==> src/rtl/ecg_feed_pkg.sv <==
// Shared types, defaults and helpers for the ECG frame feeder.
package ecg_feed_pkg;

  typedef enum logic [1:0] {
    IDLE     = 2'd0,
    SEND     = 2'd1,
    WAIT_RES = 2'd2
  } state_t;

  localparam int DEF_DATA_W      = 8;
  localparam int DEF_FRAME_LEN   = 144;
  localparam int DEF_ADDR_W      = 8;
  localparam int DEF_TIMEOUT_CYC = 65535;

  // Ceiling log2, never below 1 so counters always have a bit.
  function automatic int clog2(input int v);
    int r;
    r = 0;
    while ((1 << r) < v) r++;
    return (r < 1) ? 1 : r;
  endfunction

endpackage

==> src/rtl/ecg_frame_ram.sv <==
// Frame buffer: simple dual-port RAM, one write port, one registered read port.
module ecg_frame_ram #(
  parameter int DATA_W = 8,
  parameter int DEPTH  = 144,
  parameter int ADDR_W = 8
) (
  input  logic              ap_clk,
  input  logic              we,
  input  logic [ADDR_W-1:0] waddr,
  input  logic [DATA_W-1:0] wdata,
  input  logic              re,
  input  logic [ADDR_W-1:0] raddr,
  output logic [DATA_W-1:0] rdata
);

  logic [DATA_W-1:0] mem [DEPTH];

  // rdata holds when re is low; the feeder uses it as a stall-able pipeline stage.
  always_ff @(posedge ap_clk) begin
    if (we) mem[waddr] <= wdata;
    if (re) rdata <= mem[raddr];
  end

endmodule

==> src/rtl/ecg_frame_feeder.sv <==
// Streams a buffered ECG frame into the FINN accelerator and latches its class byte.
// Optional ECG_FEED_TLAST_EN adds m_axis_0_tlast / s_axis_0_tlast frame markers.
module ecg_frame_feeder
  import ecg_feed_pkg::*;
#(
  parameter int DATA_W      = DEF_DATA_W,
  parameter int FRAME_LEN   = DEF_FRAME_LEN,
  parameter int ADDR_W      = DEF_ADDR_W,
  parameter int TIMEOUT_CYC = DEF_TIMEOUT_CYC
) (
  input  logic              ap_clk,
  input  logic              ap_rst,
  input  logic              ld_we,
  input  logic [ADDR_W-1:0] ld_addr,
  input  logic [DATA_W-1:0] ld_data,
  input  logic              start,
  output logic              busy,
  output logic              done,
  output logic [DATA_W-1:0] result,
  output logic              result_valid,
  output logic              err_timeout,
  output logic [DATA_W-1:0] m_axis_0_tdata,
  output logic              m_axis_0_tvalid,
  input  logic              m_axis_0_tready,
`ifdef ECG_FEED_TLAST_EN
  output logic              m_axis_0_tlast,
  input  logic              s_axis_0_tlast,
`endif
  input  logic [DATA_W-1:0] s_axis_0_tdata,
  input  logic              s_axis_0_tvalid,
  output logic              s_axis_0_tready
);

  localparam int CNT_W  = clog2(FRAME_LEN);
  localparam int TW     = clog2(TIMEOUT_CYC + 1);
  localparam int STAGES = 2;
  localparam logic [CNT_W-1:0]  LAST_IDX = CNT_W'(FRAME_LEN - 1);
  localparam logic [TW-1:0]     TO_LAST  = TW'(TIMEOUT_CYC - 1);
  localparam logic [ADDR_W:0]   FL_A     = (ADDR_W + 1)'(FRAME_LEN);

  state_t state, state_nxt;

  logic [CNT_W-1:0]  fetch_idx, snd_idx;
  logic              fetch_done;
  logic [STAGES:1]   vld_pipe;   // [1] RAM read data, [2] output register
  logic [DATA_W-1:0] ram_q, out_q;
  logic [TW-1:0]     tcnt;
  logic              rd_en, wr_en, start_acc;
  logic              rdy_out, rdy_ram, out_fire, last_fire, res_fire, to_fire;

  // Stall-able two-stage pipeline: a stage advances when the next one is empty or draining.
  assign rdy_out   = !vld_pipe[2] || m_axis_0_tready;
  assign rdy_ram   = !vld_pipe[1] || rdy_out;
  assign out_fire  = vld_pipe[2] && m_axis_0_tready;
  assign last_fire = out_fire && (snd_idx == LAST_IDX);
  assign start_acc = (state == IDLE) && start;
  assign res_fire  = (state == WAIT_RES) && s_axis_0_tvalid;
  assign to_fire   = (state == WAIT_RES) && !s_axis_0_tvalid && (tcnt == TO_LAST);

  // The first read issues on the start cycle so tvalid rises two cycles later.
  assign rd_en = start_acc || ((state == SEND) && !fetch_done && rdy_ram);
  assign wr_en = ld_we && (state == IDLE) && ({1'b0, ld_addr} < FL_A);

  assign busy            = (state != IDLE);
  assign m_axis_0_tvalid = vld_pipe[2];
  assign m_axis_0_tdata  = out_q;
  assign s_axis_0_tready = (state == WAIT_RES);
`ifdef ECG_FEED_TLAST_EN
  assign m_axis_0_tlast  = vld_pipe[2] && (snd_idx == LAST_IDX);
`endif

  ecg_frame_ram #(
    .DATA_W (DATA_W),
    .DEPTH  (FRAME_LEN),
    .ADDR_W (ADDR_W)
  ) u_ram (
    .ap_clk (ap_clk),
    .we     (wr_en),
    .waddr  (ld_addr),
    .wdata  (ld_data),
    .re     (rd_en),
    .raddr  (ADDR_W'(fetch_idx)),
    .rdata  (ram_q)
  );

  always_comb begin
    state_nxt = state;
    case (state)
      IDLE:     if (start) state_nxt = SEND;
      SEND:     if (last_fire) state_nxt = WAIT_RES;
      WAIT_RES: if (res_fire || to_fire) state_nxt = IDLE;
      default:  state_nxt = IDLE;
    endcase
  end

  always_ff @(posedge ap_clk) begin
    if (ap_rst) begin
      state        <= IDLE;
      vld_pipe     <= '0;
      out_q        <= '0;
      fetch_idx    <= '0;
      fetch_done   <= 1'b0;
      snd_idx      <= '0;
      tcnt         <= '0;
      result       <= '0;
      result_valid <= 1'b0;
      err_timeout  <= 1'b0;
      done         <= 1'b0;
    end else begin
      state <= state_nxt;
      done  <= res_fire || to_fire;

      if (rd_en)        vld_pipe[1] <= 1'b1;
      else if (rdy_out) vld_pipe[1] <= 1'b0;
      if (rdy_out) begin
        vld_pipe[2] <= vld_pipe[1];
        if (vld_pipe[1]) out_q <= ram_q;
      end

      if (rd_en) begin
        if (fetch_idx == LAST_IDX) fetch_done <= 1'b1;
        else                       fetch_idx  <= fetch_idx + 1'b1;
      end else if (state == IDLE) begin
        fetch_idx  <= '0;
        fetch_done <= 1'b0;
      end

      if (state == IDLE)                          snd_idx <= '0;
      else if (out_fire && snd_idx != LAST_IDX)   snd_idx <= snd_idx + 1'b1;

      if (state != WAIT_RES)  tcnt <= '0;
      else if (tcnt != '1)    tcnt <= tcnt + 1'b1;

      if (start_acc) begin
        result_valid <= 1'b0;
        err_timeout  <= 1'b0;
      end
      if (res_fire) begin
        result       <= s_axis_0_tdata;
        result_valid <= 1'b1;
`ifdef ECG_FEED_TLAST_EN
        // A result without its frame marker is kept but flagged.
        if (!s_axis_0_tlast) err_timeout <= 1'b1;
`endif
      end
      if (to_fire) err_timeout <= 1'b1;
    end
  end

endmodule

==> config.mk <==
export PLATFORM = asap7
export DESIGN_NAME = ecg_frame_feeder
export DESIGN_NICKNAME = d
export VERILOG_FILES = /design/src/rtl/ecg_feed_pkg.sv /design/src/rtl/ecg_frame_ram.sv /design/src/rtl/ecg_frame_feeder.sv
export SDC_FILE = /design/constraint.sdc
export NUM_CORES = 1
export LEC_CHECK = 0
export BUFFER_PORTS_ARGS = -buffer_cell BUFx4_ASAP7_75t_R
export CAP_MARGIN = 25
export CORE_ASPECT_RATIO = 0.7
export CORE_MARGIN = 1
export CORE_UTILIZATION = 60
export CORNER = BC
export CTS_CLUSTER_DIAMETER = 5
export DETAILED_ROUTE_END_ITERATION = 7
export MAX_ROUTING_LAYER = M5
export PLACE_DENSITY = 0.79
export SYNTH_ARGS = -nofsm -noshare
export SYNTH_HDL_FRONTEND = slang
export SYNTH_SLANG_ARGS = --single-unit
==> constraint.sdc <==
# times in ps, capacitances in fF
create_clock -name ap_clk -period 365 [get_ports ap_clk]
set_clock_uncertainty 15 [all_clocks]
set_input_delay 36.5 -clock ap_clk [delete_from_list [all_inputs] [get_ports ap_clk]]
set_output_delay 36.5 -clock ap_clk [all_outputs]
set_load 5 [all_outputs]
==> impl_results.md, run 1 <==
* Clock root buffer: BUFx16f
* Most area-consuming cells after synthesis: DFFHQNx1, AO21x1, NOR2x1
* Core Footprint at 0.001365 sq mm
* Setup_tns at -33.42 ps
* DRT iter0 DRCs at 1577
* Status: finished, violations left
* CTS Buf Count at 119
* Synth area leader: DFFHQNx1
* Antenna-violating nets left at 0
* Total gr overflow at 0
* Critical Path AT at 442 ps
* RSZ-0062 raised after global routing: no
* Required time worst endpoint at 426 ps
* CP startpoint kind: register
* Final GP Congestion at 0.6602
* Worst Reg-to-Reg Cells at 8
* Worst hold stages at 3
* Top_reg_cell synth: DFFHQNx1
* Core Rows at 114
* CTS tree: built
* Global-route wire length before repair at 28.54 mm
* Fmax at 2.629 GHz
* Net count after synthesis at 6715
* Max clock buf depth at 3
* Fillers at 6310
* Max-cap violations at 0
* Starting Density at 0.6070
* Ports at 52
* Hold WC Path Type: primary input to register
* Synthesized area at 828.3 sq um
* Setup Slack @ Placement at 41.27 ps
* Area grow syn2layout at 7.692%
* Via density at 8.426
* Post-Syn Instances at 6685
* Failing checks: setup timing
* Clock tree sinks at 1216
* HPWL after DPL at 12.00 mm
* Share of layout cells above drive strength 1 at 0.2070
* DRC Markers at 0
* Vias in the first global route at 49876
* Yosys warns at 1
* Critical path class: register to register
* Commonest non-fill, non-tap cell in the layout: DFFHQNx1
* Total wire length at 19.34 mm
* Slew headroom at 0.1396
* CTS H-Tree Depth at 3
* Syn Area/Cell at 0.1239 sq um
* Tmin final at 380.4 ps
* Largest net degree at the start of global routing at 159
* Commonest cells after routing, fill and taps aside: DFFHQNx1, AO21x1, NOR2x1
* Postcts setup bufs at 0
* Pwr Density at 17440 mW/mm^2
* Clock Pin Slew Worst Setup and Hold Paths at 12 ps
* Top cell type's share of synthesized area at 0.4281
* Sequential share of the synthesized area at 0.4281
* Final setup vio count at 4
* Clock latency on the worst-skew pair at 87 ps
* Netlist cell types at 35
* Number of synthesized register bits at 1216
* Final clock period utilization by the worst path at 1.042
* Max IR drop VDD at 0.009305 V
* Critical path peak fanout at 116
* GRT Overall Usage at 0.1900
* Final nets at 6538
* Util after Layout at 0.6537
* Worst Setup End Kind: register
* Wire length per cell at 2.804 um
* Hold Vio Cnt, Final at 0
* Antenna Cells at 0
* Leakage power at 0.6105 uW
* Pre-antenna DRT Iters at 6
* Die W at 46.41 um
* Register area at 354.7 sq um
* Worst-margin pin slew at 275.3 ps
* Worst setup margin at -15.35 ps
* Die H at 33.09 um
* Async SR Flop Fraction at 0
* Footprint of the multi-input gates at 402.9 sq um
* Fin. max-slew vios at 0
* Via count at 58094
* IO Port Bufs at 51
* Die area at 0.001535 sq mm
[what timing repair did]
item / CTS / global route
resized for setup: 0 / 0
hold buffers: 70 / 0
hold endpoints to repair: 182 / 0
[cell families (layout without fill, tap and decap cells)]
kind of cell,after synthesis,after routing,synth area share
AOI/OAI and AO/OA,1892,1892,0.2261
xor gates and xnor gates,6,6,0.001162
buffers and inverters,1161,1085,0.08573
DFF,1216,1216,0.4281
and+or+nand+nor,2410,2410,0.2589
[Yosys cell counts (all sizes together), types with 2 or more instances]
master  number
AOI21       15
OA33         9
AO21      1138
NOR2      1088
AO221       11
AND5         2
NAND2      740
OR2         19
OR5         18
OA21       110
DFFHQN    1216
XNOR2        2
AO32         6
AND2       103
BUF        561
OAI22        2
OA211      563
OR3        218
OAI21       14
INV        600
XOR2         4
OR4         39
AND3       176
AND4         7
AO33        21
[final timing paths]
check,from,end,slack (ps)
setup / recovery,fetch_idx[1],u_ram.rdata[5],-15
hold / removal,ld_data[6],u_ram.mem[142][6],9
hold reg to reg,u_ram.mem[142][3],u_ram.mem[142][3],30
setup reg to reg,fetch_idx[1],u_ram.rdata[5],-15
[area by class of cell]
cell class,count,share of cell area
Sequential cell,1216,0.3976
Inverter,600,0.02954
Clock inverter,69,0.01502
Timing Repair Buffer,263,0.02927
Clock buffer,153,0.06756
Tap cell,286,0.009350
Multi-Input combinational cell,4308,0.4516
[registers in the layout, summed over array words and instances (netlist names)]
register        cells
fetch_idx           8
done                1
vld_pipe            2
err_timeout         1
result_valid        1
tcnt               16
u_ram.mem        1152
result              8
snd_idx             8
m_axis_0_tdata      8
fetch_done          1
u_ram.rdata         8
state               2
[worst max-delay path: stages (launching register included)]
cell and delay, ps:
DFFHQNx3 67, BUFx24 32, OA211x2 72, OR3x1 22
AND3x1 16, OR3x1 24, AO21x1 21, AND4x1 16
AO221x1 21
[metrics by stage]
step                      power [uW]  std cells  hold WS (ps)  area [sq um]
after detailed placement        7987       6603         28.73         813.2
after floorplan                 7801       6685         17.82         828.3
after CTS                      15520       6895        0.3653         892.0
after global placement          7969       6603         29.06         813.2
after global routing           15810       6895         6.032         892.0
final                          15560       6895         8.526         892.0
[power by group]
part / total (uW) / leakage, uW / internal (uW) / switching (uW)
clock network: 7670 / 0.0693 / 5160 / 2510
logic: 1990 / 0.381 / 1010 / 978
registers: 5900 / 0.160 / 5620 / 278
[metal layers]
| metal | wire length (um) | global-route usage | part of all wire |
|---|---|---|---|
| M5 | 401 | 0.02141 | 0.021 |
| M2 | 7221 | 0.3754 | 0.37 |
| M7 | 0 | - | 0 |
| M6 | 0 | - | 0 |
| M3 | 8615 | 0.2720 | 0.45 |
| M4 | 3099 | 0.04802 | 0.16 |
No activity file was read; power rests on OpenSTA's default activity.
==> run 2: changes to the inputs <==
--- a/config.mk
+++ b/config.mk
@@ -7,14 +7,16 @@
 export LEC_CHECK = 0
 export BUFFER_PORTS_ARGS = -buffer_cell BUFx4_ASAP7_75t_R
 export CAP_MARGIN = 25
+export CELL_PAD_IN_SITES_DETAIL_PLACEMENT = 0
+export CELL_PAD_IN_SITES_GLOBAL_PLACEMENT = 1
 export CORE_ASPECT_RATIO = 0.7
 export CORE_MARGIN = 1
-export CORE_UTILIZATION = 60
+export CORE_UTILIZATION = 51
 export CORNER = BC
 export CTS_CLUSTER_DIAMETER = 5
 export DETAILED_ROUTE_END_ITERATION = 7
 export MAX_ROUTING_LAYER = M5
-export PLACE_DENSITY = 0.79
+export PLACE_DENSITY = 0.82
 export SYNTH_ARGS = -nofsm -noshare
 export SYNTH_HDL_FRONTEND = slang
 export SYNTH_SLANG_ARGS = --single-unit
--- a/constraint.sdc
+++ b/constraint.sdc
@@ -3,4 +3,4 @@
 set_clock_uncertainty 15 [all_clocks]
 set_input_delay 36.5 -clock ap_clk [delete_from_list [all_inputs] [get_ports ap_clk]]
 set_output_delay 36.5 -clock ap_clk [all_outputs]
-set_load 5 [all_outputs]
+set_load 10 [all_outputs]
==> run 2 against run 1 <==
  * The run still ends with setup timing unresolved
  * Fmax grew 3.2%
  * Register-to-register slack gained 12 ps
  * Cell count grew 1.2%
  * Non-clock buffer count grew 38
  * Via count grew 0.11%
  * Wire length grew 5.1%
  * Critical path type unchanged
==> impl_results.md, run 2 (synthesis gave the netlist of run 1 again) <==
* Status: finished, violations left (unchanged)
* Failing checks: setup timing (unchanged)
* WP depth at 8 (unchanged)
* Die H at 35.72 um (was 33.09 um)
* Via density at 8.335 (was 8.426)
* Clock tree sinks at 1216 (unchanged)
* CTS resizes at 0 (unchanged)
* Pre-antenna DRT Iters at 7 (was 6)
* Slew headroom at 0.2559 (was 0.1396)
* Crit-path slowest cell: OA211x2 (unchanged)
* Area grow syn2layout at 8.828% (was 7.692%)
* Clock share of power at 0.517 (was 0.493)
* Cell Chain, Critical Path: BUFx6f > OA211x2 > OR3x1 > AO33x2 > OR4x1 > AND3x1 > AND3x1 > AO221x1 (was BUFx24 > OA211x2 > OR3x1 > AND3x1 > OR3x1 > AO21x1 > AND4x1 > AO221x1)
* Max incr delay on CP at 66 ps (was 72 ps)
* Starting Density at 0.5142 (was 0.6070)
* Worst hold stages at 3 (unchanged)
* Core Footprint at 0.001611 sq mm (was 0.001365 sq mm)
* Most used cell, CP: AND3x1 (was OR3x1)
* Final GP Congestion at 0.6403 (was 0.6602)
* Worst setup margin at -3.694 ps (was -15.35 ps)
* Commonest non-fill, non-tap cell in the layout: DFFHQNx1 (unchanged)
* Largest regs: u_ram.mem: 1152 flops, tcnt: 16 flops (unchanged)
* Register area at 354.7 sq um (unchanged)
* Fillers at 8031 (was 6310)
* Psw at 3833 uW (was 3769 uW)
* Ports at 52 (unchanged)
* CTS H-Tree Depth at 4 (was 3)
* Switch share at 0.2342 (was 0.2422)
* Core Rows at 124 (was 114)
* Largest register by flop count: u_ram.mem (unchanged)
* CTS tree: built (unchanged)
* Critical Path AT at 438 ps (was 442 ps)
* Tmin final at 368.7 ps (was 380.4 ps)
* Wire length per cell at 2.914 um (was 2.804 um)
* Hold Vio Cnt, Final at 0 (unchanged)
* Share of layout cells above drive strength 1 at 0.2138 (was 0.2070)
* Required time worst endpoint at 434 ps (was 426 ps)
* Max IR drop VDD at 0.01013 V (was 0.009305 V)
* HPWL after DPL at 12.75 mm (was 12.00 mm)
* Total wire length at 20.33 mm (was 19.34 mm)
* Antenna-violating nets left at 0 (unchanged)
* Clock root buffer: BUFx16f (unchanged)
* Final Power at 16370 uW (was 15560 uW)
* Fin. max-slew vios at 0 (unchanged)
* Final clock period utilization by the worst path at 1.010 (was 1.042)
* Final Non-Filler Cells at 6977 (was 6895)
* Max reg flops at 1152 (unchanged)
* Setup Slack @ Placement at 30.74 ps (was 41.27 ps)
* Hold WC Path Type: primary input to register (unchanged)
* Antenna Cells at 0 (unchanged)
* Final nets at 6588 (was 6538)
* Largest delay share family, worst path: compound AO/OA/AOI/OAI gates (unchanged)
* Clock Pin Slew Worst Setup and Hold Paths at 11 ps (was 12 ps)
* Pint at 12530 uW (was 11790 uW)
* Final hold slack at 12.64 ps (was 8.526 ps)
* Final setup vio count at 2 (was 4)
* Reg power frac at 0.361 (was 0.379)
* Pwr Density at 18160 mW/mm^2 (was 17440 mW/mm^2)
* Max clock buf depth at 3 (unchanged)
* Vias in the first global route at 48786 (was 49876)
* Critical path class: register to register (unchanged)
* Leakage power at 0.6201 uW (was 0.6105 uW)
* Commonest cells after routing, fill and taps aside: DFFHQNx1, AO21x1, NOR2x1 (unchanged)
* Footprint of the multi-input gates at 402.9 sq um (unchanged)
* Inst Count DP at 6642 (was 6603)
* IO Port Bufs at 51 (unchanged)
* Critical path peak fanout at 90 (was 116)
* Worst-margin pin slew at 238.1 ps (was 275.3 ps)
* CP startpoint kind: register (unchanged)
* Global-route wire length before repair at 29.50 mm (was 28.54 mm)
* Fmax at 2.712 GHz (was 2.629 GHz)
* Worst Reg-to-Reg Cells at 8 (unchanged)
* Worst Setup End Kind: register (unchanged)
* Util after Layout at 0.5596 (was 0.6537)
* DRT iter0 DRCs at 1349 (was 1577)
* DRC Markers at 0 (unchanged)
* Max-cap violations at 0 (unchanged)
* Total gr overflow at 0 (unchanged)
* Die W at 50.17 um (was 46.41 um)
* Comb pwr share at 0.123 (was 0.128)
* Largest net degree at the start of global routing at 93 (was 159)
* GRT Overall Usage at 0.1714 (was 0.1900)
* Via count at 58155 (was 58094)
* Die area at 0.001792 sq mm (was 0.001535 sq mm)
* Number of buffers and inverters on the critical path at 1 (unchanged)
* RSZ-0062 raised after global routing: no (unchanged)
* CTS Buf Count at 131 (was 119)
* Clock latency on the worst-skew pair at 94 ps (was 87 ps)
-- run 2: path summary, 6_finish.rpt --
path	start	endpoint	slack, ps
worst max-delay path	fetch_idx[1]	u_ram.rdata[0]	-4
worst min-delay path	ld_data[1]	u_ram.mem[130][1]	13
worst min register to register	u_ram.mem[135][3]	u_ram.mem[135][3]	30
worst max register to register	fetch_idx[1]	u_ram.rdata[0]	-4
-- run 2: tightest hold or removal path, stage by stage --
cell and delay [ps]:
BUFx2 11, BUFx4 40, OA21x2 30
-- run 2: through the flow --
step	TNS (ps)	instance area (sq um)
floorplan	0	828.3
global placement	0	814.3
detailed placement	0	814.3
CTS	0	901.4
global route	0	901.4
finish	-5.862	901.4
-- run 2: layout make-up --
cell class,count,area share
clock buffer,178,0.07728
clock inverter,63,0.01173
inverter,600,0.02923
multi-input combinational,4308,0.4469
sequential,1216,0.3935
tap,311,0.01006
timing repair buffer,301,0.03130
-- run 2: power by group through the flow --
stage / combinational [uW] / clock [uW] / sequential [uW]
after floorplan: 1790 / 0 / 6030
after global placement: 1950 / 0 / 6050
after detailed placement: 1960 / 0 / 6050
after CTS: 1990 / 8470 / 5900
after global routing: 2080 / 8650 / 5910
final: 2010 / 8460 / 5900
-- run 2: per-layer routing --
layer	GRT usage	wire, um
M5	0.02151	397
M2	0.3482	8548
M3	0.2378	8804
M7	-	0
M6	-	0
M4	0.03988	2582
-- run 2: timing repair --
action / 4_1_cts / 5_1_grt
setup endpoints to repair: 0 / 0
setup buffers: 0 / 0
hold endpoints to repair: 392 / 0
hold buffers: 94 / 0
==> run 3: changes to the inputs <==
--- a/config.mk
+++ b/config.mk
@@ -5,7 +5,8 @@
 export SDC_FILE = /design/constraint.sdc
 export NUM_CORES = 1
 export LEC_CHECK = 0
-export BUFFER_PORTS_ARGS = -buffer_cell BUFx4_ASAP7_75t_R
+export ABC_AREA = 1
+export BUFFER_PORTS_ARGS = -buffer_cell BUFx2_ASAP7_75t_R
 export CAP_MARGIN = 25
 export CELL_PAD_IN_SITES_DETAIL_PLACEMENT = 0
 export CELL_PAD_IN_SITES_GLOBAL_PLACEMENT = 1
@@ -17,6 +18,7 @@
 export DETAILED_ROUTE_END_ITERATION = 7
 export MAX_ROUTING_LAYER = M5
 export PLACE_DENSITY = 0.82
+export RECOVER_POWER = 25
 export SYNTH_ARGS = -nofsm -noshare
 export SYNTH_HDL_FRONTEND = slang
 export SYNTH_SLANG_ARGS = --single-unit
==> run 3 against run 2 <==
  * Power grew 5.4%
  * Critical path depth grew 3
  * The flow now finishes without violations
  * Global-route usage shrank 0.46 points
  * Highest routed layer unchanged
  * Wire length up 1.3%
  * Critical endpoint is now u_ram.rdata[7]
  * Sequential power is 0.8% lower
==> impl_results.md, run 3 <==
* Status: complete, no violations (was finished, violations left)
* Critical path peak fanout at 64 (was 90)
* Slew headroom at 0.2827 (was 0.2559)
* Worst-margin pin slew at 229.5 ps (was 238.1 ps)
* Core Rows at 128 (was 124)
* Setup_tns at 0 ps (was -5.862 ps)
* Final GP Congestion at 0.6715 (was 0.6403)
* Clock root buffer: BUFx16f (unchanged)
* Core Footprint at 0.001709 sq mm (was 0.001611 sq mm)
* CTS H-Tree Depth at 4 (unchanged)
* GRT Overall Usage at 0.1667 (was 0.1714)
* Util after Layout at 0.5567 (was 0.5596)
* Clock latency on the worst-skew pair at 89 ps (was 94 ps)
* Starting Density at 0.5122 (was 0.5142)
* HPWL after DPL at 13.15 mm (was 12.75 mm)
* CTS Buf Count at 133 (was 131)
* Wire length per cell at 2.872 um (was 2.914 um)
* Die H at 36.67 um (was 35.72 um)
* Net count after synthesis at 6809 (was 6715)
* Largest register by flop count: u_ram.mem (unchanged)
* Ports at 52 (unchanged)
* Max IR drop VDD at 0.008904 V (was 0.01013 V)
* Top cell type's share of synthesized area at 0.4049 (was 0.4281)
* Sequential share of the synthesized area at 0.4049 (was 0.4281)
* Number of synthesized register bits at 1216 (unchanged)
* Antenna Cells at 0 (unchanged)
* Critical Path AT at 428 ps (was 438 ps)
* CTS tree: built (unchanged)
* Fin. max-slew vios at 0 (unchanged)
* Hold Vio Cnt, Final at 0 (unchanged)
* Vias in the first global route at 50057 (was 48786)
* Fmax at 2.763 GHz (was 2.712 GHz)
* Hold WC Path Type: primary input to register (unchanged)
* Crit-path slowest cell: DFFHQNx3 (was OA211x2)
* Clock Pin Slew Worst Setup and Hold Paths at 10 ps (was 11 ps)
* Post-Syn Instances at 6779 (was 6685)
* DRT iter0 DRCs at 1031 (was 1349)
* Synth area leader: DFFHQNx1 (unchanged)
* DRC Markers at 0 (unchanged)
* Critical path class: register to register (unchanged)
* Pwr Density at 18130 mW/mm^2 (was 18160 mW/mm^2)
* Final Power at 17260 uW (was 16370 uW)
* Final setup vio count at 0 (was 2)
* Synthesized area at 875.6 sq um (was 828.3 sq um)
* Worst Setup End Kind: register (unchanged)
* CP startpoint kind: register (unchanged)
* CTS resizes at 0 (unchanged)
* Total gr overflow at 0 (unchanged)
* Clock tree sinks at 1216 (unchanged)
* Commonest cells in the netlist: NOR2x1, DFFHQNx1, AO21x1 (was DFFHQNx1, AO21x1, NOR2x1)
* Leakage power at 0.6230 uW (was 0.6201 uW)
* Final hold slack at 12.29 ps (was 12.64 ps)
* Largest regs: u_ram.mem: 1152 flops, tcnt: 16 flops (unchanged)
* IO Port Bufs at 51 (unchanged)
* Commonest non-fill, non-tap cell in the layout: NOR2x1 (was DFFHQNx1)
* Total wire length at 20.60 mm (was 20.33 mm)
* Global-route wire length before repair at 30.29 mm (was 29.50 mm)
* Die W at 51.53 um (was 50.17 um)
* Yosys warns at 1 (unchanged)
* Final nets at 6772 (was 6588)
* Antenna-violating nets left at 0 (unchanged)
* Top_reg_cell synth: DFFHQNx1 (unchanged)
* Max reg flops at 1152 (unchanged)
* Largest delay share family, worst path: compound AO/OA/AOI/OAI gates (unchanged)
* Cell Chain, Critical Path: CKINVDCx14 > BUFx24 > NOR2x1 > OAI21x1 > AOI21x1 > OAI21x1 > AOI21x1 > OAI21x1 > AOI21x1 > OAI21x1 > AOI21x1 (was BUFx6f > OA211x2 > OR3x1 > AO33x2 > OR4x1 > AND3x1 > AND3x1 > AO221x1)
* Final clock period utilization by the worst path at 0.9916 (was 1.010)
* Max-cap violations at 0 (unchanged)
* Via count at 58309 (was 58155)
* Pre-antenna DRT Iters at 5 (was 7)
* Max clock buf depth at 3 (unchanged)
* Commonest cells after routing, fill and taps aside: NOR2x1, DFFHQNx1, AO21x1 (was DFFHQNx1, AO21x1, NOR2x1)
* Syn Area/Cell at 0.1292 sq um (was 0.1239 sq um)
* Share of layout cells above drive strength 1 at 0.1398 (was 0.2138)
* Tmin final at 361.9 ps (was 368.7 ps)
* Via density at 8.130 (was 8.335)
* Number of buffers and inverters on the critical path at 2 (was 1)
* Required time worst endpoint at 431 ps (was 434 ps)
* Most area-consuming cells after synthesis: DFFHQNx1, NOR2x1, AO21x1 (was DFFHQNx1, AO21x1, NOR2x1)
* Max incr delay on CP at 70 ps (was 66 ps)
* Area grow syn2layout at 8.692% (was 8.828%)
* Largest net degree at the start of global routing at 76 (was 93)
* Count leader, synth: NOR2x1 (was DFFHQNx1)
* Async SR Flop Fraction at 0 (unchanged)
* Netlist cell types at 40 (was 35)
* Die area at 0.001889 sq mm (was 0.001792 sq mm)
* RSZ-0062 raised after global routing: no (unchanged)
==> run 3: cell count changes after synthesis, moves of 53 or more <==
cell     before   now
AND3x1      176    78
BUFx2       447   374
OAI21x1      14   686
INVx1       599   140
AOI21x1      15   392
BUFx3        76   129
OA211x2     563    27
AND2x2      103    39
NAND2x1     740   161
NOR2x1     1048  2057
OR3x1       218     0
==> run 3: cell families (layout without fill, tap and decap cells) <==
family,after synthesis,count (layout),synth area share
buf+inv,705,777,0.06061
simple gates,2444,2444,0.2509
compound gates,2407,2407,0.2822
flops,1216,1216,0.4049
xor+xnor,7,7,0.001282
==> run 3: routing by layer <==
layer	GRT usage	wire (um)	vias to the layer above
M6	-	0	0
M4	0.04137	2464	297
M3	0.2301	8961	3233
M7	-	0	-
M1	-	-	22263
M2	0.3396	8820	32516
M5	0.01908	348	0
==> run 3: timing repair <==
item,CTS,global route
endpoints found under the hold margin,465,0
hold buffers,111,0
setup buffers,0,0
==> run 3: path summary, 6_finish.rpt <==
| path | cells past startpoint | slack, ps | end | from |
|---|---|---|---|---|
| worst max-delay path | 11 | 3 | u_ram.rdata[7] | fetch_idx[0] |
| worst min-delay path | 6 | 12 | u_ram.mem[90][4] | ld_data[4] |
| worst max register to register | 11 | 3 | u_ram.rdata[7] | fetch_idx[0] |
| worst min register to register | 1 | 22 | tcnt[15] | tcnt[15] |
==> run 3: metrics by stage <==
step / cell area [sq um] / setup WS (ps) / instances
CTS: 953.5 / 36.34 / 7172
floorplan: 875.6 / 117.6 / 6779
global route: 951.7 / 2.488 / 7172
finish: 951.7 / 3.080 / 7172
detailed placement: 866.1 / 34.59 / 6817
global placement: 866.1 / 30.07 / 6817
==> run 3: final cells by class <==
type,count,area [sq um]
Tap cell,321,9.360
Sequential cell,1216,354.7
Clock inverter,58,9.156
Fill cell,8278,757.7
Multi-Input combinational cell,4858,466.7
Clock buffer,186,70.16
Timing Repair Buffer,375,34.00
Inverter,158,7.684
==> run 3: report_power, final <==
part | internal (uW) | switching [uW]
logic | 1180 | 1800
registers | 5570 | 283
clock network | 5890 | 2530
total | 12600 | 4620
==> run 3: worst reg2reg max path: stages, from the launching register on <==
cell and delay (ps):
DFFHQNx3 70, CKINVDCx14 30, BUFx24 55, NOR2x1 54, OAI21x1 13, AOI21x1 12, OAI21x1 20, AOI21x1 15
OAI21x1 26, AOI21x1 23, OAI21x1 18, AOI21x1 8
